`config.mk`:
```
export PLATFORM = ihp-sg13g2
export DESIGN_NAME = ticket_sale_ctrl
export DESIGN_NICKNAME = d
export VERILOG_FILES = /design/src/rtl/ticket_sale_ctrl.sv
export SDC_FILE = /design/constraint.sdc
export NUM_CORES = 1
export LEC_CHECK = 0
export ABC_AREA = 0
export BUFFER_PORTS_ARGS = -buffer_cell sg13g2_buf_2
export CAP_MARGIN = 25
export CORE_AREA = 35 35 153 156
export DETAILED_ROUTE_END_ITERATION = 12
export DIE_AREA = 0 0 188 191
export PLACE_DENSITY_LB_ADDON = 0.15
export SETUP_SLACK_MARGIN = 0.02
export SLEW_MARGIN = 10
export SYNTH_ARGS = -nofsm -noshare
export SYNTH_HDL_FRONTEND = slang
export SYNTH_SLANG_ARGS = --single-unit
export TNS_END_PERCENT = 50
```
`constraint.sdc`:
```
create_clock -name clk -period 3.63 [get_ports clk]
set_clock_uncertainty 0.2 [all_clocks]
set_input_delay 0.1815 -clock clk [delete_from_list [all_inputs] [get_ports clk]]
set_output_delay 0.1815 -clock clk [all_outputs]
set_load 0.01 [all_outputs]
```
`src/rtl/ticket_sale_ctrl.sv`:
```
// ticket_sale_ctrl: transaction sequencer for the ticket vending machine.
// Latches a ticket selection, accumulates inserted coins, arbitrates
// confirm/cancel, dispenses one ticket pulse per ticket, computes change and
// holds the result on the display outputs before returning to idle.
//
// Ports:
//   clk          system clock
//   rst          synchronous reset, active-low
//   type_in      requested ticket type (1..4)
//   count_in     requested ticket count (1..MAX_COUNT)
//   sel_valid    pulse: latch type_in/count_in
//   coin1/5/10   pulses: 1, 5 and 10 yuan coins
//   confirm      pulse: purchase request
//   cancel       pulse: abort request
//   money        accumulated inserted money (binary)
//   moneyReturn  change or refund amount (binary)
//   ticketType   latched ticket type
//   ticketCount  latched ticket count
//   ticket_pulse one pulse per ticket dispensed
//   coin_reject  pulse: coin(s) refused
//   busy         high in every state except idle
//   state        current FSM state (debug)
module ticket_sale_ctrl #(
    parameter logic [7:0]  PRICE1      = 8'd2,
    parameter logic [7:0]  PRICE2      = 8'd3,
    parameter logic [7:0]  PRICE3      = 8'd4,
    parameter logic [7:0]  PRICE4      = 8'd5,
    parameter logic [2:0]  MAX_COUNT   = 3'd4,
    parameter logic [7:0]  MONEY_MAX   = 8'd99,
    parameter logic [31:0] HOLD_CYCLES = 32'd200_000_000
) (
    input  logic       clk,
    input  logic       rst,
    input  logic [2:0] type_in,
    input  logic [2:0] count_in,
    input  logic       sel_valid,
    input  logic       coin1,
    input  logic       coin5,
    input  logic       coin10,
    input  logic       confirm,
    input  logic       cancel,
    output logic [7:0] money,
    output logic [7:0] moneyReturn,
    output logic [2:0] ticketType,
    output logic [2:0] ticketCount,
    output logic       ticket_pulse,
    output logic       coin_reject,
    output logic       busy,
    output logic [2:0] state
);

    typedef enum logic [2:0] {
        StIdle     = 3'd0,
        StPay      = 3'd1,
        StDispense = 3'd2,
        StDone     = 3'd3
    } state_t;

    state_t      st_q;
    logic [2:0]  disp_cnt_q;
    logic [31:0] hold_cnt_q;

    logic [7:0] price;
    logic [7:0] total;
    logic [4:0] coin_sum;
    logic [8:0] money_sum;
    logic       coin_any;
    logic       coin_fits;
    logic [7:0] money_upd;
    logic       sel_ok;

    assign state = st_q;
    assign busy  = (st_q != StIdle);

    always_comb begin
        price = 8'd0;
        case (ticketType)
            3'd1:    price = PRICE1;
            3'd2:    price = PRICE2;
            3'd3:    price = PRICE3;
            3'd4:    price = PRICE4;
            default: price = 8'd0;
        endcase
    end

    assign total     = price * {5'd0, ticketCount};
    assign coin_sum  = {4'd0, coin1} + (coin5 ? 5'd5 : 5'd0) + (coin10 ? 5'd10 : 5'd0);
    assign money_sum = {1'b0, money} + {4'd0, coin_sum};
    assign coin_any  = coin1 | coin5 | coin10;
    // All coins of one cycle are accepted or refused together.
    assign coin_fits = (money_sum <= {1'b0, MONEY_MAX});
    assign money_upd = coin_fits ? money_sum[7:0] : money;
    assign sel_ok    = sel_valid && (type_in >= 3'd1) && (type_in <= 3'd4) &&
                       (count_in != 3'd0) && (count_in <= MAX_COUNT);

    always_ff @(posedge clk) begin
        if (!rst) begin
            st_q         <= StIdle;
            money        <= 8'd0;
            moneyReturn  <= 8'd0;
            ticketType   <= 3'd0;
            ticketCount  <= 3'd0;
            ticket_pulse <= 1'b0;
            coin_reject  <= 1'b0;
            disp_cnt_q   <= 3'd0;
            hold_cnt_q   <= 32'd0;
        end else begin
            ticket_pulse <= 1'b0;
            coin_reject  <= 1'b0;
            case (st_q)
                StIdle: begin
                    money       <= 8'd0;
                    moneyReturn <= 8'd0;
                    coin_reject <= coin_any;
                    if (sel_ok) begin
                        ticketType  <= type_in;
                        ticketCount <= count_in;
                        st_q        <= StPay;
                    end
                end
                StPay: begin
                    if (cancel) begin
                        // Cancel wins: coins this cycle are refused, confirm dropped.
                        moneyReturn <= money;
                        ticketCount <= 3'd0;
                        coin_reject <= coin_any;
                        hold_cnt_q  <= 32'd0;
                        st_q        <= StDone;
                    end else begin
                        coin_reject <= coin_any && !coin_fits;
                        money       <= money_upd;
                        // Same-cycle coins count towards the confirm check.
                        if (confirm && (money_upd >= total)) begin
                            disp_cnt_q <= ticketCount;
                            st_q       <= StDispense;
                        end
                    end
                end
                StDispense: begin
                    coin_reject <= coin_any;
                    if (disp_cnt_q != 3'd0) begin
                        ticket_pulse <= 1'b1;
                        disp_cnt_q   <= disp_cnt_q - 3'd1;
                    end else begin
                        moneyReturn <= money - total;
                        hold_cnt_q  <= 32'd0;
                        st_q        <= StDone;
                    end
                end
                StDone: begin
                    coin_reject <= coin_any;
                    if (hold_cnt_q >= HOLD_CYCLES - 32'd1) begin
                        money       <= 8'd0;
                        moneyReturn <= 8'd0;
                        ticketType  <= 3'd0;
                        ticketCount <= 3'd0;
                        st_q        <= StIdle;
                    end else begin
                        hold_cnt_q <= hold_cnt_q + 32'd1;
                    end
                end
                default: st_q <= StIdle;
            endcase
        end
    end

endmodule

```
Yosys cells after proc, flatten, opt, wreduce, memory -nomap -nowiden

Index checks and enable logic that the tools add are counted.

Register bits: 62
Input bits: 14
Output and inout port bits: 28
Logic and storage cells: 97

Add/sub/neg operators: 6
Multiply operators: 1
Order comparisons: 6
Eq/ne operators: 16
Multiplexer cells: 32
Bitwise logic cells: 2
Reduce and logical (&&, ||, !) cells: 25

Operator list:

| kind                                                                                  | count |
|---|---|
| 32-bit 2-to-1 mux                                                                     | 3 |
| 32-bit one-hot mux with 3 select lines                                                | 1 |
| 8-bit 2-to-1 mux                                                                      | 5 |
| 3-bit 2-to-1 mux                                                                      | 12 |
| 32-bit by 1-bit adder with 32-bit output, second input constant                       | 1 |
| 32-bit by 28-bit greater-or-equal comparator with 1-bit output, second input constant | 1 |
| 8-bit one-hot mux with 4 select lines                                                 | 1 |
| 3-bit one-hot mux with 4 select lines                                                 | 2 |
| 8-bit one-hot mux with 3 select lines                                                 | 1 |
| 4-bit AND reduction                                                                   | 5 |
| 2-bit != test, second input constant                                                  | 8 |
| 3-bit nonzero test                                                                    | 5 |
| 3-bit by 2-bit equality test with 1-bit output, second input constant                 | 4 |
| 3-bit one-hot mux with 2 select lines                                                 | 2 |
| 8-bit by 5-bit adder with 9-bit output                                                | 1 |
| 9-bit by 7-bit less-or-equal comparator with 1-bit output, second input constant      | 1 |
| 3-bit one-hot mux with 3 select lines                                                 | 1 |
| 8-bit greater-or-equal comparator                                                     | 1 |
| 8-bit by 3-bit multiplier with 8-bit output                                           | 1 |
| 8-bit subtractor                                                                      | 1 |
| 3-bit by 1-bit equality test with 1-bit output, second input constant                 | 2 |
| 3-bit less-or-equal comparator, second input constant                                 | 2 |
| 1-bit logical AND                                                                     | 6 |
| 3-bit AND reduction                                                                   | 2 |
| 16 further kinds                                                                      | 19 |

Longest topological paths before layout

Gate-level depths: netlist of run 1.

Word-level depth: 11
Mapped depth: 15

Least setup slack after synthesis of run 1

OpenSTA, ideal clock, no wires.

Path type: flip-flop to flip-flop
From: register money[1]
To: register disp_cnt_q[1]
Arrival: 1.790 ns
Setup slack: 1.513 ns
Stages on the path, launching flop included: 15
Cells stage by stage: dfrbpq_1 buf_8 buf_8 nand2_1 a21o_1 a21o_1 a221oi_1 o21ai_1 buf_4 nand2_2 mux2_1 a221oi_1 a21oi_2 nand3b_1 a21oi_1

Cells in the longest elaborated chain, start to end: 7

Ends and longest elaborated chain:

| item                                                      | line | text |
|---|---|---|
| start, declared                                           | 42   | `output logic [7:0] money,` |
| start signal, assigned                                    | 131  | `money <= money_upd;` |
| 8-bit by 5-bit adder with 9-bit output                    | 88   | `assign money_sum = {1'b0, money} + {4'd0, coin_sum};` |
| 9-bit by 7-bit less-or-equal comparator with 1-bit output | 91   | `assign coin_fits = (money_sum <= {1'b0, MONEY_MAX});` |
| 8-bit 2-to-1 mux *                                        | 92   | `assign money_upd = coin_fits ? money_sum[7:0] : money;` |
| 8-bit greater-or-equal comparator *                       | 133  | `if (confirm && (money_upd >= total)) begin` |
| 1-bit logical AND *                                       | 133  |  |
| 2-bit != test (no source line) *                          | --   |  |
| 4-bit AND reduction (no source line) *                    | --   |  |
| end signal, assigned                                      | 134  | `disp_cnt_q <= ticketCount;` |
| end signal, assigned                                      | 143  | `disp_cnt_q <= disp_cnt_q - 3'd1;` |
| end, declared                                             | 60   | `logic [2:0] disp_cnt_q;` |

Every way passes the cells marked *; elsewhere a longest branch is shown, timed or not.
A chain may end at the register's enable or synchronous reset.

Worst setup path after layout of run 1

From: input coin5
To: register st_q[0], in the netlist state[0]

Cells in the longest elaborated chain, start to end: 10

Ends and longest elaborated chain:

| item                                                      | line | text |
|---|---|---|
| start, declared                                           | 38   | `input logic coin5,` |
| 3-bit 2-to-1 mux *                                        | 87   | `assign coin_sum = {4'd0, coin1} + (coin5 ? 5'd5 : 5'd0) + (coin10 ? 5'd10 : 5'd0);` |
| 1-bit by 3-bit adder with 4-bit output *                  | 87   |  |
| 4-bit by 4-bit adder with 5-bit output *                  | 87   |  |
| 8-bit by 5-bit adder with 9-bit output *                  | 88   |  |
| 9-bit by 7-bit less-or-equal comparator with 1-bit output | 91   |  |
| 8-bit 2-to-1 mux *                                        | 92   |  |
| 8-bit greater-or-equal comparator *                       | 133  |  |
| 1-bit logical AND *                                       | 133  |  |
| 3-bit != test (no source line) *                          | --   |  |
| 4-bit AND reduction (no source line) *                    | --   |  |
| end signal, assigned                                      | 128  | `st_q <= StDone;` |
| end signal, assigned                                      | 135  | `st_q <= StDispense;` |
| end signal, assigned                                      | 147  | `st_q <= StDone;` |
| end, declared                                             | 59   | `state_t st_q;` |

Marked as above.

==> impl_metrics.env, run 1 <==
export IMPL_setup_tns_ns=0
export IMPL_clock_latency_ns=0.33
export IMPL_first_global_vias=4472
export IMPL_cp_required_ns=3.64
export IMPL_cp_num_buf_inv=5
export IMPL_drt_iter0_drc=282
export IMPL_dpl_hpwl_um=12900
export IMPL_synthMuxAreaShare=0.00668
export IMPL_ys_seq_area_frac=0.367
export IMPL_critPathLaunch="coin5"
export IMPL_post_drt_wl_per_cell_um=22.9
export IMPL_fp_dieH_um=191
export IMPL_slowest_stage="dlygate4sd3_1"
export IMPL_gr_usage_all_layers=0.0616
export IMPL_failed_checks="fanout limit"
export IMPL_routed_wl_um=16500
export IMPL_vias_per_cell=6.24
export IMPL_max_freq_mhz=312
export IMPL_pin_count=42
export IMPL_grt_pass1_wl_um=26900
export IMPL_drv_fanout=1
export IMPL_synth_compound_area_frac=0.197
export IMPL_worst_setup_path_type="in2reg"
export IMPL_gp_congestion=0.506
export IMPL_powerDensity_mw_per_mm2=185
export IMPL_crit_end="state[0]$_SDFFE_PN0P_"
export IMPL_netlist_area_leader_share=0.367
export IMPL_multi_input_area_mm2=0.00448
export IMPL_clockBufferDepth=2
export IMPL_yosys_area_top_type="dfrbpq_1"
export IMPL_leakagePower_nw=322
export IMPL_crit_path_max_incr_delay_ns=0.38
export IMPL_crit_chain="dlygate4sd3_1, buf_2, buf_1, buf_1, o21ai_1, nor4_2, a21oi_1, a221oi_1, o21ai_1, nand2_2, mux2_1, a221oi_1, a21oi_1, a21o_1, a21oi_1, dlygate4sd3_1"
export IMPL_ys_seq_elements=61
export IMPL_timing_final_crit_share=0.883
export IMPL_finalSetupViolCount=0
export IMPL_syn_area_per_cell_um2=13.6
export IMPL_worstHoldPathType="in2reg"
export IMPL_cts_buffers=17
export IMPL_yosys_warnings=1
export IMPL_synth_cell_type_count=36
export IMPL_netlist_instances=600
export IMPL_cp_start_kind="input pin"
export IMPL_ant_nets=0
export IMPL_h_tree_depth=4
export IMPL_taps=0
export IMPL_portBuffers=40
export IMPL_reg2regPathDepth=13
export IMPL_pre_cts_ws_ns=0.861
export IMPL_post_cts_setup_buffer_count=0
export IMPL_fin_util=0.678
export IMPL_fin_ws_ns=0.424
export IMPL_layout_nets=733
export IMPL_num_antenna_cells=0
export IMPL_die_area_mm2=0.0359
export IMPL_reg2reg_from="money[1]$_SDFFE_PN0P_"
export IMPL_regArea_mm2=0.00299
export IMPL_end_kind="flip-flop"
export IMPL_synthTopCellsByArea="dfrbpq_1 (37%), nor2_1 (6.9%), a21oi_1 (6.1%), o21ai_1 (5.8%), nand2_1 (3.2%)"
export IMPL_die_x_um=188
export IMPL_cpMostUsedCell="a21oi_1"
export IMPL_maxCapViolCount=0
export IMPL_cts_tree="done"
export IMPL_initial_core_util=0.592
export IMPL_drive_above_1_share=0.0944
export IMPL_path_clk_slew_ns=0.03
export IMPL_drc=0
export IMPL_grt_overflow=0
export IMPL_path_max_fanout=8
export IMPL_synth_comb_area_leader="simple AND/OR/NAND/NOR gates"
export IMPL_cp_arrival_ns=3.22
export IMPL_fp_row_count=31
export IMPL_yosys_area_share_simple=0.302
export IMPL_vdd_drop_max_v=0.00443
export IMPL_hold_depth=4
export IMPL_drv_slew=0
export IMPL_tightest_slew_ns=0.431
export IMPL_dr_pass1_iters=4
export IMPL_synthesis_area_mm2=0.00815
export IMPL_synth_top_flop_cell="dfrbpq_1"
export IMPL_cts_root_buffer="buf_4"
export IMPL_cts_sinks=61
export IMPL_rsz0062_at_grt="false"
export IMPL_hold_viol=0
export IMPL_area_growth_pct=14.6
export IMPL_relSlewSlack=0.828
export IMPL_crit_cells=16
export IMPL_status="complete, but fails checks"
export IMPL_vias=4494
export IMPL_period_minus_slack_ns=3.21
export IMPL_core_area_mm2=0.0138
export IMPL_post_synth_xor_area_fraction=0.0445
export IMPL_fillCellCount=708
export IMPL_reg2reg_to="state[0]$_SDFFE_PN0P_"
export IMPL_grt_antenna_before_repair=0
export IMPL_r2r_slack_ns=0.59
export IMPL_path_delay_family="compound AO/OA/AOI/OAI gates"
export IMPL_grt_start_max_net_pins=17
timing repair:
| action | in CTS | in global routing |
|---|---|---|
| hold buffers | 12 | 0 |
| gates resized for setup | 0 | 0 |
| setup endpoints to repair | 0 | 0 |
| hold endpoints to repair | 18 | 0 |
layout by cell type, fill, tap and decap left out, types with 21 or more instances in the layout:
master	n
a21oi_1	55
dfrbpq_1	61
inv_1	31
nand4_1	21
buf_2	40
o21ai_1	52
nor3_1	25
nor2_1	78
tiehi	61
nand3_1	27
nand2_1	36
buf_1	42
cell type report:
class,count,area share
clock buffers,17,0.0419
inverters,28,0.0163
multi-input cells,455,0.480
clock inverters,3,0.00175
repair buffers,94,0.0924
flip-flops and latches,61,0.320
tie cells,62,0.0482
synth_stat cells (4+ instances only):
cell,number
nor3_1,25
a21o_1,15
nand2b_1,14
dfrbpq_1,61
a221oi_1,17
o21ai_1,52
xor2_1,10
and2_1,17
a21oi_1,55
buf_8,4
nand3b_1,13
nor4_1,4
or2_1,8
a22oi_1,14
buf_4,6
xnor2_1,15
nor2b_1,8
nand3_1,27
inv_1,28
nor3_2,4
buf_2,9
nand4_1,21
buf_1,35
nor2_1,78
or4_1,5
nand2_1,36
through the flow:
| stage | hold WS, ns | cell area, um2 | total power, W | cells |
|---|---|---|---|---|
| 4_1_cts | 0.00107 | 9340 | 0.00173 | 720 |
| 5_1_grt | 0.0254 | 9340 | 0.00179 | 720 |
| 6_report | 0.0119 | 9340 | 0.00173 | 720 |
| 3_3_place_gp | 0.0759 | 8740 | 0.00118 | 688 |
| 2_1_floorplan | 0.0636 | 8590 | 0.00113 | 660 |
| 3_5_place_dp | 0.0821 | 8740 | 0.00119 | 688 |
report_power, final:
part           switching (W)  internal [W]
logic               0.000157     0.0000927
clock network       0.000197      0.000334
registers          0.0000115      0.000934
sequential cells by signal, indices dropped and copies added (netlist names), 2 cells and up:
register,flops
hold_cnt_q,32
moneyReturn,8
money,8
disp_cnt_q,3
ticketCount,3
ticketType,3
state,2
how the worst min path moves through the flow:
| stage | endpoint | startpoint | slack, ns |
|---|---|---|---|
| 2_1_floorplan | hold_cnt_q[30]$_SDFFE_PN0P_ | hold_cnt_q[30]$_SDFFE_PN0P_ | 0.06 |
| 3_3_place_gp | hold_cnt_q[30]$_SDFFE_PN0P_ | hold_cnt_q[30]$_SDFFE_PN0P_ | 0.08 |
| 3_5_place_dp | hold_cnt_q[28]$_SDFFE_PN0P_ | hold_cnt_q[28]$_SDFFE_PN0P_ | 0.08 |
| 4_1_cts | ticketType[2]$_SDFFE_PN0P_ | sel_valid | 0.001 |
| 5_1_grt | coin_reject$_SDFF_PN0_ | coin1 | 0.03 |
| 6_report | coin_reject$_SDFF_PN0_ | coin1 | 0.01 |
tightest hold or removal path, stage by stage:
cell and delay [ns]:
buf_2 0.07, or2_1 0.10, o21ai_1 0.07, nor2_1 0.05
cells by family (layout without fill, tap and decap cells):
| family | Yosys count | count (layout) |
|---|---|---|
| AO/OA/AOI/OAI | 156 | 156 |
| XOR/XNOR | 25 | 25 |
| buffers and inverters | 82 | 142 |
| flip-flops | 61 | 61 |
| multiplexers | 3 | 3 |
| other | 2 | 62 |
| AND/OR/NAND/NOR | 271 | 271 |
metal layers:
metal	track usage	vias to the layer above	wire, um
Metal5	0	-	0
Metal4	0.000243	0	648
Metal3	0.102	124	7570
Metal2	0.149	2048	8240
Metal1	-	2322	-
No activity file was read; power rests on OpenSTA's default activity.
==> run 2: changes to the inputs <==
--- a/config.mk
+++ b/config.mk
@@ -11,7 +11,7 @@
 export CORE_AREA = 35 35 153 156
 export DETAILED_ROUTE_END_ITERATION = 12
 export DIE_AREA = 0 0 188 191
-export PLACE_DENSITY_LB_ADDON = 0.15
+export PLACE_DENSITY = 0.8
 export SETUP_SLACK_MARGIN = 0.02
 export SLEW_MARGIN = 10
 export SYNTH_ARGS = -nofsm -noshare
==> run 2 against run 1 <==
The run still ends with fanout limit unresolved. Clock power rose by 2%. Die area did not move. Largest cell class unchanged. Critical endpoint unchanged. Combinational power rose by 2%. First-iteration DRC count fell by 8.9%. Maximum frequency rose by 0.33%. Routed wire length rose by 6.1%. Non-clock buffer count rose by 3.
==> impl_metrics.env, run 2 (synthesis gave the netlist of run 1 again) <==
export IMPL_status="complete, but fails checks"
export IMPL_failed_checks="fanout limit"
export IMPL_die_x_um=188
export IMPL_drv_fanout=1
export IMPL_drc=0
export IMPL_cts_tree="done"
export IMPL_vias_per_cell=6.43
export IMPL_path_max_fanout=8
export IMPL_clock_latency_ns=0.33
export IMPL_hold_viol=0
export IMPL_cts_resized_gates=0
export IMPL_timing_final_crit_share=0.880
export IMPL_fp_row_count=31
export IMPL_dp_cells=688
export IMPL_instances_no_fill=723
export IMPL_largest_reg_flops=32
export IMPL_drive_above_1_share=0.0941
export IMPL_power_total_w=0.00174
export IMPL_worstHoldPathType="in2reg"
export IMPL_cts_sinks=61
export IMPL_timing_hold_ws_ns=0.0749
export IMPL_first_global_vias=4387
export IMPL_die_area_mm2=0.0359
export IMPL_grt_antenna_before_repair=0
export IMPL_pin_count=42
export IMPL_layout_commonest_cell="nor2_1"
export IMPL_grt_pass1_wl_um=28100
export IMPL_dr_pass1_iters=4
export IMPL_relSlewSlack=0.829
export IMPL_routed_wl_um=17500
export IMPL_layout_nets=736
export IMPL_cp_start_kind="input pin"
export IMPL_cts_root_buffer="buf_4"
export IMPL_gr_usage_all_layers=0.0652
export IMPL_max_freq_mhz=313
export IMPL_area_growth_pct=15.2
export IMPL_cp_required_ns=3.65
export IMPL_path_clk_slew_ns=0.03
export IMPL_period_minus_slack_ns=3.20
export IMPL_taps=0
export IMPL_h_tree_depth=4
export IMPL_tightest_slew_ns=0.428
export IMPL_initial_core_util=0.592
export IMPL_cts_buffers=17
export IMPL_clockBufferDepth=2
export IMPL_worst_setup_path_type="in2reg"
export IMPL_vias=4647
export IMPL_drt_iter0_drc=257
export IMPL_leakagePower_nw=312
export IMPL_num_antenna_cells=0
export IMPL_grt_overflow=0
export IMPL_core_area_mm2=0.0138
export IMPL_layout_common_cells="nor2_1 (78), dfrbpq_1 (61), tiehi (61)"
export IMPL_gp_congestion=0.502
export IMPL_vdd_drop_max_v=0.00257
export IMPL_grt_start_max_net_pins=17
export IMPL_fp_dieH_um=191
export IMPL_end_kind="flip-flop"
export IMPL_powerDensity_mw_per_mm2=185
export IMPL_largest_register="hold_cnt_q"
export IMPL_finalSetupViolCount=0
export IMPL_top_regs="hold_cnt_q (32), moneyReturn (8), money (8)"
export IMPL_cp_arrival_ns=3.21
export IMPL_setup_tns_ns=0
export IMPL_maxCapViolCount=0
export IMPL_rsz0062_at_grt="false"
export IMPL_dpl_hpwl_um=13400
export IMPL_portBuffers=40
export IMPL_post_drt_wl_per_cell_um=24.2
export IMPL_drv_slew=0
export IMPL_ant_nets=0
run 2: cell types whose count changed in the layout (fill, tap and decap cells not counted):
| cell | delta |
|---|---|
| dlygate4sd3_1 | +3 |
run 2: timing repair:
action,in CTS,in global routing
hold endpoints to repair,17,0
setup buffers,0,0
hold buffers,15,0
run 2: final timing paths:
kind         slack (ns)                          end  cells past startpoint                         from
max                0.43        state[0]$_SDFFE_PN0P_                     16                        coin5
min                0.07       coin_reject$_SDFF_PN0_                      4                       coin10
max reg2reg        0.62        state[0]$_SDFFE_PN0P_                     13        money[2]$_SDFFE_PN0P_
min reg2reg        0.10  hold_cnt_q[28]$_SDFFE_PN0P_                      1  hold_cnt_q[28]$_SDFFE_PN0P_
run 2: area by class of cell:
type / count / area, um2
multi-input combinational: 455 / 4480
sequential: 61 / 2990
tie: 62 / 450
fill: 727 / 4390
clock buffer: 17 / 392
timing repair buffer: 97 / 913
inverter: 28 / 152
clock inverter: 3 / 16.3
run 2: worst max-delay path, cell delays in order:
cell           delay [ns]
dlygate4sd3_1        0.35
buf_2                0.09
buf_1                0.15
buf_1                0.15
o21ai_1              0.11
nor4_2               0.21
nand3b_1             0.12
a221oi_1             0.13
o21ai_1              0.37
nand2_2              0.22
mux2_1               0.18
a221oi_1             0.23
a21oi_1              0.15
a21o_1               0.14
a21oi_1              0.07
dlygate4sd3_1        0.37
run 2: through the flow:
| step | setup slack (ns) | area (um2) | utilization |
|---|---|---|---|
| 2_1_floorplan | 1.51 | 8590 | - |
| 3_3_place_gp | 0.974 | 8740 | 0.634 |
| 3_5_place_dp | 0.855 | 8740 | 0.634 |
| 4_1_cts | 0.523 | 9390 | 0.682 |
| 5_1_grt | 0.310 | 9390 | 0.682 |
| 6_report | 0.434 | 9390 | 0.682 |
run 2: layer usage:
layer	global-route usage	wire length (um)	vias up
Metal5	0	75	-
Metal4	0.00134	1000	5
Metal3	0.101	7640	186
Metal2	0.166	8750	2130
Metal1	-	-	2326
run 2: report_power, final:
group / internal, W / total [W] / switching (W)
registers: 0.000933 / 0.000945 / 0.0000116
clock network: 0.000334 / 0.000541 / 0.000206
logic: 0.0000953 / 0.000254 / 0.000159
==> run 3: changes to the inputs <==
--- a/config.mk
+++ b/config.mk
@@ -8,9 +8,9 @@
 export ABC_AREA = 0
 export BUFFER_PORTS_ARGS = -buffer_cell sg13g2_buf_2
 export CAP_MARGIN = 25
-export CORE_AREA = 35 35 153 156
+export CORE_AREA = 18 18 136 139
 export DETAILED_ROUTE_END_ITERATION = 12
-export DIE_AREA = 0 0 188 191
+export DIE_AREA = 0 0 154 157
 export PLACE_DENSITY = 0.8
 export SETUP_SLACK_MARGIN = 0.02
 export SLEW_MARGIN = 10
==> constraint.sdc (replaced) <==
create_clock -name clk -period 3.63 [get_ports clk]
set_clock_uncertainty 0.2 [all_clocks]
set_input_delay 0.363 -clock clk [delete_from_list [all_inputs] [get_ports clk]]
set_output_delay 0.363 -clock clk [all_outputs]
set_load 0.01 [all_outputs]
==> run 3 against run 2 <==
The run still ends with fanout limit unresolved. Worst hold slack worse by 0.032 ns. Sequential power barely moved. Total power down 1.5%. Sequential share of layout area is 0.85 points higher. Maximum frequency increased by 20%. Setup slack improved by 0.54 ns. Die area decreased by 33%. Routed wire length shrank 6.2%. Critical path depth is 4 lower. Critical endpoint is now disp_cnt_q[1]$_SDFFE_PN0P_. Largest power group unchanged. Highest routed layer unchanged.
==> impl_metrics.env, run 3 (synthesis gave the netlist of run 1 again) <==
export IMPL_r2r_slack_ns=0.97
export IMPL_post_drt_wl_per_cell_um=23.1
export IMPL_path_clk_slew_ns=0.03
export IMPL_status="complete, but fails checks"
export IMPL_tightest_slew_ns=0.430
export IMPL_powerDensity_mw_per_mm2=187
export IMPL_worst_setup_path_type="reg2reg"
export IMPL_max_freq_mhz=376
export IMPL_vdd_drop_max_v=0.00376
export IMPL_reg2regPathDepth=12
export IMPL_cts_buffers=17
export IMPL_gr_usage_all_layers=0.0955
export IMPL_drv_slew=0
export IMPL_initial_core_util=0.592
export IMPL_pin_count=42
export IMPL_hold_viol=0
export IMPL_h_tree_depth=4
export IMPL_clockBufferDepth=2
export IMPL_worstHoldPathType="in2reg"
export IMPL_portBuffers=40
export IMPL_cts_tree="done"
export IMPL_vias=4554
export IMPL_first_global_vias=4340
export IMPL_pre_cts_ws_ns=0.742
export IMPL_timing_final_crit_share=0.733
export IMPL_drt_iter0_drc=439
export IMPL_regArea_mm2=0.00299
export IMPL_layout_common_cells="nor2_1 (78), dfrbpq_1 (61), tiehi (61)"
export IMPL_finalSetupViolCount=0
export IMPL_relSlewSlack=0.829
export IMPL_maxCapViolCount=0
export IMPL_fin_ws_ns=0.970
export IMPL_cts_root_buffer="buf_4"
export IMPL_setup_tns_ns=0
export IMPL_cp_required_ns=3.63
export IMPL_reg2reg_to="disp_cnt_q[1]$_SDFFE_PN0P_"
export IMPL_period_minus_slack_ns=2.66
export IMPL_drc=0
export IMPL_fillCellCount=708
export IMPL_rsz0062_at_grt="false"
export IMPL_cts_resized_gates=0
export IMPL_end_kind="flip-flop"
export IMPL_layout_commonest_cell="nor2_1"
export IMPL_ant_nets=0
export IMPL_leakagePower_nw=332
export IMPL_hold_path_startpoint="type_in[1]"
export IMPL_largest_register="hold_cnt_q"
export IMPL_slowest_stage="o21ai_1"
export IMPL_grt_overflow=0
export IMPL_fp_row_count=31
export IMPL_clock_latency_ns=0.33
export IMPL_layout_nets=721
export IMPL_drive_above_1_share=0.0960
export IMPL_path_max_fanout=8
export IMPL_crit_chain="buf_1, o21ai_1, nor4_2, a21oi_1, a221oi_1, o21ai_1, nand2_2, mux2_1, a221oi_1, a21oi_2, nand3b_1, a21oi_1"
export IMPL_drv_fanout=1
export IMPL_core_area_mm2=0.0138
export IMPL_routed_wl_um=16400
export IMPL_top_regs="hold_cnt_q (32), moneyReturn (8), money (8)"
export IMPL_cts_hold_buf=0
export IMPL_failed_checks="fanout limit"
export IMPL_cp_start_kind="flip-flop"
export IMPL_cts_sinks=61
export IMPL_largest_reg_flops=32
export IMPL_reg2reg_from="money[2]$_SDFFE_PN0P_"
export IMPL_vias_per_cell=6.43
export IMPL_gp_congestion=0.489
export IMPL_die_area_mm2=0.0242
export IMPL_dr_pass1_iters=5
export IMPL_num_antenna_cells=0
export IMPL_post_cts_setup_buffer_count=0
export IMPL_grt_start_max_net_pins=17
export IMPL_crit_path_max_incr_delay_ns=0.29
export IMPL_taps=0
export IMPL_area_growth_pct=12.2
export IMPL_die_x_um=154
export IMPL_holdPathEnd="ticketType[1]$_SDFFE_PN0P_"
export IMPL_grt_pass1_wl_um=27100
export IMPL_multi_input_area_mm2=0.00448
export IMPL_grt_antenna_before_repair=0
export IMPL_cp_arrival_ns=2.66
export IMPL_dpl_hpwl_um=12700
export IMPL_hold_depth=3
export IMPL_fp_dieH_um=157
run 3: changes by cell type in the layout (fill, tap and decap cells not counted):
| cell | before | now |
|---|---|---|
| dlygate4sd3_1 | 15 | 0 |
run 3: report_power, final:
part	switching, W	total (W)	internal (W)
Sequential	0.0000119	0.000946	0.000934
Combinational	0.000158	0.000242	0.0000836
Clock	0.000193	0.000527	0.000333
Total	0.000363	0.00171	0.00135
run 3: metrics by stage:
stage | utilization | cells | area (um2) | hold slack, ns | total power, W
floorplan | - | 660 | 8590 | 0.0636 | 0.00113
global placement | 0.634 | 688 | 8740 | 0.0760 | 0.00118
detailed placement | 0.634 | 688 | 8740 | 0.0798 | 0.00119
CTS | 0.664 | 708 | 9150 | 0.0265 | 0.00172
global route | 0.664 | 708 | 9150 | 0.0276 | 0.00178
finish | 0.664 | 708 | 9150 | 0.0428 | 0.00171
run 3: layout make-up:
class,count,area share
flip-flops and latches,61,0.327
tie cells,62,0.0492
clock buffers,17,0.0428
repair buffers,82,0.0730
multi-input cells,455,0.490
clock inverters,3,0.00179
inverters,28,0.0167
run 3: worst max-delay path by stage:
stage                     startpoint                          to  slack [ns]
2_1_floorplan                 coin10  disp_cnt_q[1]$_SDFFE_PN0P_        1.40
3_3_place_gp                   coin5  disp_cnt_q[1]$_SDFFE_PN0P_        0.87
3_5_place_dp                   coin5  disp_cnt_q[0]$_SDFFE_PN0P_        0.74
4_1_cts        money[2]$_SDFFE_PN0P_  disp_cnt_q[0]$_SDFFE_PN0P_        1.02
5_1_grt        money[1]$_SDFFE_PN0P_       state[1]$_SDFFE_PN0P_        0.68
6_report       money[2]$_SDFFE_PN0P_  disp_cnt_q[1]$_SDFFE_PN0P_        0.97
run 3: critical path: cells and delay by family, from the launching register on:
family | cells | cell delay (ns)
buffers and inverters | 1 | 0.17
muxes | 1 | 0.21
and+or+nand+nor | 3 | 0.49
AOI/OAI and AO/OA | 7 | 1.27
DFF | 1 | 0.18
run 3: routing by layer:
layer | GRT usage | wire [um]
Metal3 | 0.139 | 6980
Metal2 | 0.257 | 8200
Metal4 | 0.00311 | 1190
Metal5 | 0 | 6
